**config.mk**
```make
export PLATFORM = asap7
export DESIGN_NAME = seg7_bin_display
export DESIGN_NICKNAME = d
export VERILOG_FILES = /design/src/rtl/seg7_pkg.sv /design/src/rtl/seg7_digit_encoder.sv /design/src/rtl/seg7_bin_display.sv
export SDC_FILE = /design/constraint.sdc
export NUM_CORES = 1
export LEC_CHECK = 0
export ABC_AREA = 1
export BUFFER_PORTS_ARGS = -buffer_cell BUFx2_ASAP7_75t_R
export CAP_MARGIN = 20
export CORE_MARGIN = 2
export CORE_UTILIZATION = 43
export CORNER = TC
export DETAILED_ROUTE_END_ITERATION = 7
export REMOVE_ABC_BUFFERS = 1
export SLEW_MARGIN = 20
export SYNTH_ARGS = -nofsm -noshare
export SYNTH_HDL_FRONTEND = slang
export SYNTH_SLANG_ARGS = --single-unit
```
**constraint.sdc**
```tcl
# times in ps, capacitances in fF
create_clock -name clk -period 520 [get_ports clk]
set_input_delay 52 -clock clk [delete_from_list [all_inputs] [get_ports clk]]
set_output_delay 52 -clock clk [all_outputs]
set_load 1 [all_outputs]
```
**src/rtl/seg7_pkg.sv**
```systemverilog
// Shared constants for the 7-segment display drivers: active-low digit patterns and FSM states.
package seg7_pkg;

    localparam logic [6:0] SEG_BLANK = 7'b1111111;
    localparam logic [6:0] SEG_DASH  = 7'b0111111;

    // gfedcba, 0 = segment lit
    localparam logic [6:0] SEG_DIGIT [0:9] = '{
        7'b1000000, 7'b1111001, 7'b0100100, 7'b0110000, 7'b0011001,
        7'b0010010, 7'b0000010, 7'b1111000, 7'b0000000, 7'b0010000
    };

    typedef enum logic [1:0] {
        ST_IDLE,
        ST_SHIFT,
        ST_ENCODE
    } state_t;

endpackage

```
**src/rtl/seg7_digit_encoder.sv**
```systemverilog
// Combinational 4-bit BCD digit to active-low 7-segment pattern.
// Codes 10..15 never come out of the converter; they map to a blank digit.
module seg7_digit_encoder
    import seg7_pkg::*;
(
    input  logic [3:0] bcd,
    output logic [6:0] seg
);

    always_comb begin
        seg = SEG_BLANK;
        case (bcd)
            4'd0:    seg = SEG_DIGIT[0];
            4'd1:    seg = SEG_DIGIT[1];
            4'd2:    seg = SEG_DIGIT[2];
            4'd3:    seg = SEG_DIGIT[3];
            4'd4:    seg = SEG_DIGIT[4];
            4'd5:    seg = SEG_DIGIT[5];
            4'd6:    seg = SEG_DIGIT[6];
            4'd7:    seg = SEG_DIGIT[7];
            4'd8:    seg = SEG_DIGIT[8];
            4'd9:    seg = SEG_DIGIT[9];
            default: seg = SEG_BLANK;
        endcase
    end

endmodule

```
**src/rtl/seg7_bin_display.sv**
```systemverilog
// Binary to multi-digit 7-segment driver using bit-serial double dabble.
// Latency: WIDTH+1 cycles from accepting start to done; start is dropped while busy.
module seg7_bin_display
    import seg7_pkg::*;
#(
    parameter int WIDTH      = 32,
    parameter int DIGITS     = 8,
    parameter int LEAD_BLANK = 1
) (
    input  logic                  clk,
    input  logic                  rst_n,
    input  logic                  start,
    input  logic [WIDTH-1:0]      value_in,
    output logic                  busy,
    output logic                  done,
    output logic                  overflow,
    output logic [7*DIGITS-1:0]   seg_out
);

    localparam int CW = $clog2(WIDTH + 1);
    localparam int BW = 4 * DIGITS;

    state_t              state;
    logic [WIDTH-1:0]    shift_q;
    logic [BW-1:0]       bcd_q;
    logic [BW-1:0]       bcd_adj;
    logic [CW-1:0]       cnt_q;
    logic                ovf_acc;
    logic [7*DIGITS-1:0] seg_enc;
    logic [7*DIGITS-1:0] seg_nxt;
    logic [DIGITS-1:0]   blank;

    assign busy = (state != ST_IDLE);

    always_comb begin
        bcd_adj = bcd_q;
        for (int k = 0; k < DIGITS; k++) begin
            if (bcd_q[4*k +: 4] >= 4'd5) begin
                bcd_adj[4*k +: 4] = bcd_q[4*k +: 4] + 4'd3;
            end
        end
    end

    for (genvar k = 0; k < DIGITS; k++) begin : g_digit
        seg7_digit_encoder u_enc (
            .bcd (bcd_q[4*k +: 4]),
            .seg (seg_enc[7*k +: 7])
        );
    end

    // Walk down from the top digit; a digit is blanked while nothing nonzero has been seen yet.
    always_comb begin
        logic seen;
        seen  = 1'b0;
        blank = '0;
        for (int k = DIGITS - 1; k >= 0; k--) begin
            seen     = seen | (bcd_q[4*k +: 4] != 4'd0);
            blank[k] = (LEAD_BLANK != 0) && (k != 0) && !seen;
        end
    end

    always_comb begin
        seg_nxt = seg_enc;
        for (int k = 0; k < DIGITS; k++) begin
            if (ovf_acc) begin
                seg_nxt[7*k +: 7] = SEG_DASH;
            end else if (blank[k]) begin
                seg_nxt[7*k +: 7] = SEG_BLANK;
            end
        end
    end

    always_ff @(posedge clk or negedge rst_n) begin
        if (!rst_n) begin
            state    <= ST_IDLE;
            shift_q  <= '0;
            bcd_q    <= '0;
            cnt_q    <= '0;
            ovf_acc  <= 1'b0;
            done     <= 1'b0;
            overflow <= 1'b0;
            seg_out  <= '1;
        end else begin
            done <= 1'b0;
            case (state)
                ST_IDLE: begin
                    if (start) begin
                        shift_q <= value_in;
                        bcd_q   <= '0;
                        ovf_acc <= 1'b0;
                        cnt_q   <= CW'(WIDTH);
                        state   <= ST_SHIFT;
                    end
                end
                ST_SHIFT: begin
                    // A carry out of the top digit means the value needs more digits than we have.
                    bcd_q   <= {bcd_adj[BW-2:0], shift_q[WIDTH-1]};
                    shift_q <= shift_q << 1;
                    if (bcd_adj[BW-1]) begin
                        ovf_acc <= 1'b1;
                    end
                    cnt_q <= cnt_q - 1'b1;
                    if (cnt_q == CW'(1)) begin
                        state <= ST_ENCODE;
                    end
                end
                ST_ENCODE: begin
                    seg_out  <= seg_nxt;
                    overflow <= ovf_acc;
                    done     <= 1'b1;
                    state    <= ST_IDLE;
                end
                default: state <= ST_IDLE;
            endcase
        end
    end

endmodule
```
==> results of run 1 <==
## routing by layer
layer / up-vias / GRT usage (%)
M6: 0 / 0
M4: 51 / 2.30
M7: - / 0
M2: 4299 / 16.7
M3: 416 / 13.4
M1: 2870 / -
M5: 0 / 1.51
## placed cells by master (no fill, tap or decap), drive strengths merged
cell type	count
AND2	25
AND3	15
AND4	1
AND5	1
AO21	53
AO22	5
AO221	31
AO32	29
AOI21	12
AOI22	24
BUF	160
DFFASRHQN	131
INV	178
MAJ	1
NAND2	46
NAND3	1
NOR2	85
NOR3	1
OA21	25
OA211	7
OA22	3
OAI21	16
OAI22	9
OR2	2
OR3	19
OR4	1
TIEHI	131
XOR2	8
## flip-flops by register name, summed over array words and instances (netlist names)
name	cells
shift_q	32
overflow	1
done	1
cnt_q	6
ovf_acc	1
seg_out	56
bcd_q	32
state	2
## metrics by stage
step / worst slack (ps) / instances / hold slack [ps] / setup TNS, ps
floorplan: -25.9 / 854 / 25.3 / -181
global placement: 142 / 1069 / 56.2 / 0
detailed placement: 134 / 1069 / 56.8 / 0
CTS: 131 / 1134 / 2.82 / 0
global route: 111 / 1134 / 0.149 / 0
finish: 131 / 1134 / 2.15 / 0
## logic make-up after synthesis
| kind of cell | after synthesis | share of synthesized area, % |
|---|---|---|
| buffers and inverters | 211 | 10.4 |
| adder cells (fa/ha/maj) | 1 | 0.124 |
| AND/OR/NAND/NOR | 197 | 17.4 |
| flip-flops | 131 | 47.0 |
| other | 1 | 0.0414 |
| XOR/XNOR | 8 | 1.22 |
| AO/OA/AOI/OAI | 214 | 23.8 |
## worst min path at each step
stage	cells after the start	end	slack, ps	from
3_5_place_dp	1	seg_out[30]	57	seg_out[30]
2_1_floorplan	0	seg_out[0]	25	rst_n
4_1_cts	2	bcd_q[18]	3	rst_n
3_3_place_gp	1	seg_out[30]	56	seg_out[30]
5_1_grt	2	bcd_q[17]	0.1	rst_n
6_report	2	bcd_q[18]	2	rst_n
## timing repair
action	in CTS	in global routing
gates resized for setup	0	0
endpoints found under the hold margin	55	0
endpoints found under the setup margin	0	0
hold buffers	33	0
## power groups by stage
stage | Clock, mW | Combinational, mW | Sequential (mW)
4_1_cts | 0.312 | 0.677 | 0.510
3_5_place_dp | 0 | 0.671 | 0.515
2_1_floorplan | 0 | 0.570 | 0.500
5_1_grt | 0.320 | 0.712 | 0.518
6_report | 0.308 | 0.675 | 0.510
3_3_place_gp | 0 | 0.669 | 0.516
## layout make-up
cell class	instances	area [µm²]
clock inverter	6	0.481
inverter	172	7.61
tie	131	5.73
timing repair buffer	134	10.1
tap	114	3.32
sequential	131	49.7
multi-input combinational	420	44.9
fill	1303	114
clock buffer	26	4.72
==> out/metrics.yaml, run 1 <==
critical_path_arrival_ps: 464
synth_common_cells: "166 x INVx1, 131 x DFFASRHQNx1, 80 x NOR2x1"
layout-drive-gt1-share_pct: 25.2
layout_worst_path_cycle_share_pct: 74.8
max_slew_violation_count: 0
cts_tree: "built"
number_of_buffers_added_for_setup_after_cts: 0
asyncSetResetFlopFracSynth_pct: 100
ys.flop_type: "DFFASRHQNx1"
timing.critical_path.from_type: "register"
antenna_violating_nets_post_route: 0
firstDrtPassIters: 4
cts_buffers: 17
worst_ir_drop_vdd_uv: 3750
swShare_pct: 39.9
num_antenna_cells: 0
timing.fmax_ghz: 2.57
clk_pin_slew_ps: 14
post_synth.cell_area_avg_um2: 0.138
holdCritPathClass: "primary input to asynchronous set/reset pin"
synth.yosys.seq_area_share_pct: 47.0
fp.coreArea_um2: 240
critical-path-max-stage-delay_ps: 98
m2_length_um: 894
clock_tree.buffer_depth: 2
standard_cell_rows: 57
startpoint: "state[0]"
netlist_area_um2: 106
grt_pass1_vias: 6886
tritoncts_num_sinks: 131
switching_power_mw: 0.596
max_slew.worst_pin.slew_ps: 193
seq_power_share_pct: 34.2
dpl_cell_area_um2: 119
worst_skew_pair.late_latency_ps: 83
ys_top_cells_by_area: "DFFASRHQNx1 47%, INVx1 6.9%, NOR2x1 6.6%"
largest_net_degree_at_the_start_of_global_routing: 50
starting_utilization_of_the_core_area_pct: 44.0
buffering_stage_count_on_the_worst_path_with_inverters_included: 2
post-synth-top-area-fraction_pct: 47.0
worst_setup_path_endpoint: "bcd_q[3]"
comb_power_share_pct: 45.2
final_area_um2: 127
yosys.cell_types.count: 36
port-buffer-count: 93
cp.required_ps: 595
layout.core_utilization_pct: 52.7
worst_reg2reg_path_endpoint: "bcd_q[3]"
wl_m4_um: 210
power.total_mw: 1.49
route.top_layer_used: "M5"
dp.final_hpwl_um: 1580
yosys_register_bits: 131
r2r_start: "state[0]"
grt_remaining_overflow: 0
critical_path_maximum_fanout: 21
grt_first_pass_wirelength_um: 3570
detailroute.wirelength.m3_um: 1060
unrepaired_setup_endpoints_after_global_routing: "no"
outcome: "complete, no violations"
nNetsFinal: 1042
power_per_cell_area_nw_per_um2: 11800
viasPerCell: 6.73
die_y_um: 19.7
register_to_register_setup_slack_ps: 131
clkPwrFrac_pct: 20.6
gp_congestion: 0.571
max_cap_violations: 0
syn-instance-count: 763
internal_power_mw: 0.897
ctsRootBufferMaster: "BUFx4"
setup.worst_path.end_class: "register"
boundaryPins: 94
timing_hold_violations_final: 0
gr-usage-all-layers_pct: 6.95
synth_warnings: 1
worstSetupPathDepth: 5
dr.first_iter.drc_count: 244
worstSetupPathType: "register to register"
crit_path_top_delay_cell: "INVx1"
timing.max_slew.rel_slack_pct: 39.7
rr_worst_depth: 5
wire_per_inst_um: 1.95
final-setup-viol-count: 0
syn2layout_area_growth_pct: 19.8
h-tree-depth: 4
floorplan.die_area_um2: 387
cpLargestDelayFamily: "buffers and inverters"
synth.most_common_cell: "INVx1"
synth_area_leader_cell: "DFFASRHQNx1"
worst_clock_skew_on_the_final_layout_ps: 5.04
drc_errors: 0
route.final.wire_length_um: 2210
detailroute.via_count: 7636
die_width_um: 19.7
power_leakage_nw: 90.4
timing.critical_path.cells: "INVx2 -> NAND2x2 -> INVx1 -> AO21x1 -> AO32x1"
period_minus_slack_ps: 389
(Power assumes the default switching activity.)
==> run 2, diff against run 1 <==
Settings changed: PLACE_DENSITY set to 0.66.
Clock period 520 ps to 310 ps, I/O delays scaled along.
==> out/metrics.yaml, run 2 (synthesis gave the netlist of run 1 again) <==
final_cells: 1188
timing.critical_path.from_type: "register"
final-setup-viol-count: 0
tritoncts_num_sinks: 131
die_y_um: 19.7
gr-usage-all-layers_pct: 6.86
critical_path_maximum_fanout: 26
die_width_um: 19.7
layout-drive-gt1-share_pct: 29.1
largest_register: "seg_out"
timing.max_slew.rel_slack_pct: 68.3
port-buffer-count: 93
period_minus_slack_ps: 277
critical_path_arrival_ps: 342
grt_pass1_vias: 7017
number_of_buffers_added_for_setup_after_cts: 0
worstHoldStart: "value_in[2]"
antenna_violating_nets_post_route: 0
firstDrtPassIters: 4
starting_utilization_of_the_core_area_pct: 44.0
min_path_cells: 4
post-place-cells: 1087
dp.final_hpwl_um: 1610
largest_net_degree_at_the_start_of_global_routing: 34
cts_tree: "built"
holdCritPathClass: "primary input to register"
timing_hold_violations_final: 0
cp.required_ps: 376
route.final.wire_length_um: 2180
worst_clock_skew_on_the_final_layout_ps: 6.07
worst_ir_drop_vdd_uv: 5680
timing.fmax_ghz: 3.61
layout.cells.most_common: "INVx1"
layout.core_utilization_pct: 54.6
num_antenna_cells: 0
max_cap_violations: 0
r2r_start: "state[1]"
grt_first_pass_wirelength_um: 3530
viasPerCell: 6.55
postCtsResizedCells: 0
dr.first_iter.drc_count: 313
outcome: "complete, no violations"
power_per_cell_area_nw_per_um2: 19300
standard_cell_rows: 57
detailroute.via_count: 7785
floorplan.die_area_um2: 387
register_to_register_setup_slack_ps: 33
worst_skew_pair.late_latency_ps: 85
mostFrequentLayoutCells: "166 x INVx1, 161 x BUFx2, 131 x DFFASRHQNx1, 131 x TIEHIx1, 80 x NOR2x1"
clock_tree.buffer_depth: 2
unrepaired_setup_endpoints_after_global_routing: "no"
h-tree-depth: 4
drc_errors: 0
setup.worst_path.end_class: "register"
fp.coreArea_um2: 240
final.fill_count: 1289
biggestRegsByFlops: "seg_out: 56 flops, bcd_q: 32 flops, shift_q: 32 flops"
max_slew.worst_pin.slew_ps: 101
nNetsFinal: 1096
boundaryPins: 94
clk_pin_slew_ps: 16
ctsRootBufferMaster: "BUFx4"
syn2layout_area_growth_pct: 24.2
cts_buffers: 17
layout_worst_path_cycle_share_pct: 89.3
worstSetupPathType: "register to register"
worst_reg2reg_path_endpoint: "shift_q[0]"
grt_remaining_overflow: 0
rr_worst_depth: 6
max_slew_violation_count: 0
wire_per_inst_um: 1.84
hold-path-endpoint: "shift_q[2]"
largest_reg_flops: 56
gp_congestion: 0.580
power_leakage_nw: 96.1
-- run 2: through the flow --
step                worst slack (ps)  hold WS (ps)  cell area (µm²)  setup TNS, ps  total power, mW
floorplan                       -236          4.33              108         -12107             1.80
global placement                37.7          56.2              121              0             2.01
detailed placement              41.2          56.9              121              0             2.01
CTS                             37.3          3.07              131              0             2.54
global route                    23.4         0.474              131              0             2.63
finish                          33.3          5.54              131              0             2.53
-- run 2: worst max-delay path by stage --
stage	from	end	slack [ps]	cells after the start
CTS	state[1]	shift_q[0]	37	6
global placement	bcd_q[17]	seg_out[28]	38	6
detailed placement	bcd_q[17]	seg_out[28]	41	6
global route	state[1]	shift_q[0]	23	6
floorplan	state[0]	seg_out[1]	-236	5
finish	state[1]	shift_q[0]	33	6
-- run 2: layout make-up --
class / count / area [µm²] / share of cell area [%]
inverters: 172 / 7.61 / 5.81
tie cells: 131 / 5.73 / 4.37
clock buffers: 20 / 3.95 / 3.01
repair buffers: 188 / 14.5 / 11.1
flip-flops and latches: 131 / 49.7 / 37.9
multi-input cells: 420 / 44.9 / 34.3
clock inverters: 12 / 1.37 / 1.05
well taps: 114 / 3.32 / 2.54
-- run 2: critical path, cell delays in order, from the launching register on --
cell	delay (ps)
DFFASRHQNx1	68
BUFx3	32
INVx2	17
AO21x2	48
BUFx6f	38
AO22x1	27
BUFx2	19
-- run 2: repair_timing --
action / 4_1_cts / 5_1_grt
setup endpoints to repair: 0 / 0
hold endpoints to repair: 67 / 0
hold buffers: 69 / 0
-- run 2: where the power goes --
| part | switching, mW | internal [mW] |
|---|---|---|
| sequential | 0.161 | 0.673 |
| clock | 0.224 | 0.284 |
| combinational | 0.638 | 0.547 |
| total | 1.02 | 1.50 |
-- run 2: routing by layer --
| layer | GRT usage [%] | wire [µm] | part of all wire [%] | vias up |
|---|---|---|---|---|
| M2 | 16.6 | 865 | 40 | 4266 |
| M7 | 0 | 0 | 0 | - |
| M1 | - | - | - | 2978 |
| M4 | 2.33 | 240 | 11 | 53 |
| M3 | 13.3 | 1030 | 47 | 488 |
| M5 | 1.34 | 44 | 2.0 | 0 |
| M6 | 0 | 0 | 0 | 0 |
==> run 3, diff against run 2 <==
Settings changed: MAX_ROUTING_LAYER set to M5.
==> out/metrics.yaml, run 3 (synthesis gave the netlist of run 1 again) <==
final_cells: 1188
register_to_register_setup_slack_ps: 40
wire_per_inst_um: 1.84
outcome: "complete, no violations"
viasPerCell: 6.56
grt_first_pass_wirelength_um: 3530
biggestRegsByFlops: "seg_out: 56 flops, bcd_q: 32 flops, shift_q: 32 flops"
boundaryPins: 94
max_slew_violation_count: 0
postCtsResizedCells: 0
die_y_um: 19.7
max_slew.worst_pin.slew_ps: 98.6
dp.final_hpwl_um: 1600
grt_remaining_overflow: 0
largest_reg_flops: 56
gp_congestion: 0.649
detailroute.via_count: 7794
place_worst_setup_slack_ps: 43.7
cts_buffers: 17
route.top_layer_used: "M5"
m2_length_um: 908
max_cap_violations: 0
unrepaired_setup_endpoints_after_global_routing: "no"
floorplan.die_area_um2: 387
mostFrequentLayoutCells: "166 x INVx1, 162 x BUFx2, 131 x DFFASRHQNx1, 131 x TIEHIx1, 80 x NOR2x1"
r2r_start: "state[0]"
drc_errors: 0
final-setup-viol-count: 0
wl_m4_um: 209
worst_reg2reg_path_endpoint: "seg_out[2]"
firstDrtPassIters: 4
power.total_mw: 2.52
timing.max_slew.rel_slack_pct: 69.2
cp.required_ps: 369
worst_skew_pair.late_latency_ps: 84
timing_hold_violations_final: 0
layout.core_utilization_pct: 54.5
timing.fmax_ghz: 3.70
setup.worst_path.end_class: "register"
layout-drive-gt1-share_pct: 29.1
largest_register: "seg_out"
post-place-cells: 1088
standard_cell_rows: 57
timing.critical_path.from_type: "register"
nNetsFinal: 1096
power_per_cell_area_nw_per_um2: 19300
ctsRootBufferMaster: "BUFx4"
holdCritPathClass: "primary input to asynchronous set/reset pin"
critical_path_arrival_ps: 329
die_width_um: 19.7
layout.cells.most_common: "INVx1"
timing.final.ws_setup_ps: 39.9
worstSetupPathType: "register to register"
largest_net_degree_at_the_start_of_global_routing: 34
antenna_violating_nets_post_route: 0
syn2layout_area_growth_pct: 23.9
clock_tree.buffer_depth: 2
port-buffer-count: 93
crit_path_top_delay_cell: "DFFASRHQNx1"
cts_tree: "built"
worst_clock_skew_on_the_final_layout_ps: 5.25
rr_worst_depth: 6
starting_utilization_of_the_core_area_pct: 44.0
period_minus_slack_ps: 270
num_antenna_cells: 0
power_leakage_nw: 95.9
route.final.wire_length_um: 2190
worst_ir_drop_vdd_uv: 5470
gr-usage-all-layers_pct: 9.00
timing.critical_path.cells: "INVx2 -> NOR2x1 -> INVx2 -> BUFx6f -> NOR2x1 -> AOI22x1"
dr.first_iter.drc_count: 256
critical_path_maximum_fanout: 29
detailroute.wirelength.m3_um: 1020
grt_pass1_vias: 7056
layout_worst_path_cycle_share_pct: 87.1
fp.coreArea_um2: 240
critical-path-max-stage-delay_ps: 64
clk_pin_slew_ps: 15
tritoncts_num_sinks: 131
h-tree-depth: 4
-- run 3: changes by cell type in the layout (fill, tap and decap cells not counted), sizes merged --
cell	delta
BUF	+2
INV	-1
CKINVDC	-1
-- run 3: final cells by class --
cell class	count	area, µm²
Clock inverter	10	0.904
Timing Repair Buffer	188	14.6
Fill cell	1270	109
Inverter	172	7.61
Tap cell	114	3.32
Sequential cell	131	49.7
Multi-Input combinational cell	420	44.9
Tie cell	131	5.73
Clock buffer	22	4.07
-- run 3: worst max-delay path: cells and delay by family (launching register included) --
family | cells | cell delay, ps
simple gates | 2 | 72
flops | 1 | 64
compound gates | 1 | 25
buf+inv | 3 | 75
-- run 3: how the worst max path moves through the flow --
stage	slack [ps]	cells past startpoint	to	from
detailed placement	44	8	seg_out[8]	bcd_q[29]
global placement	46	6	seg_out[4]	state[0]
global route	27	8	seg_out[8]	bcd_q[28]
CTS	40	8	seg_out[8]	bcd_q[29]
finish	40	6	seg_out[2]	state[0]
floorplan	-236	5	seg_out[1]	state[0]
-- run 3: timing repair --
action,CTS,global route
setup buffers,0,0
endpoints found under the hold margin,63,1
hold buffers,67,1
-- run 3: report_power, final --
part | switching (mW) | internal, mW
clock network | 0.212 | 0.282
registers | 0.159 | 0.673
logic | 0.644 | 0.549
total | 1.01 | 1.50
-- run 3: per-stage QoR --
step | cell area, µm² | TNS [ps] | hold slack (ps)
final | 131 | 0 | 2.25
after global routing | 131 | 0 | 0.579
after CTS | 131 | 0 | 0.517
after detailed placement | 121 | 0 | 56.5
after global placement | 121 | 0 | 55.5
after floorplan | 108 | -12107 | 4.33
-- run 3: metal layers --
metal / up-vias / global-route usage [%]
M2: 4345 / 17.1
M5: 0 / 1.38
M4: 52 / 2.25
M3: 419 / 13.1
M7: - / -
M6: 0 / -
M1: 2978 / -
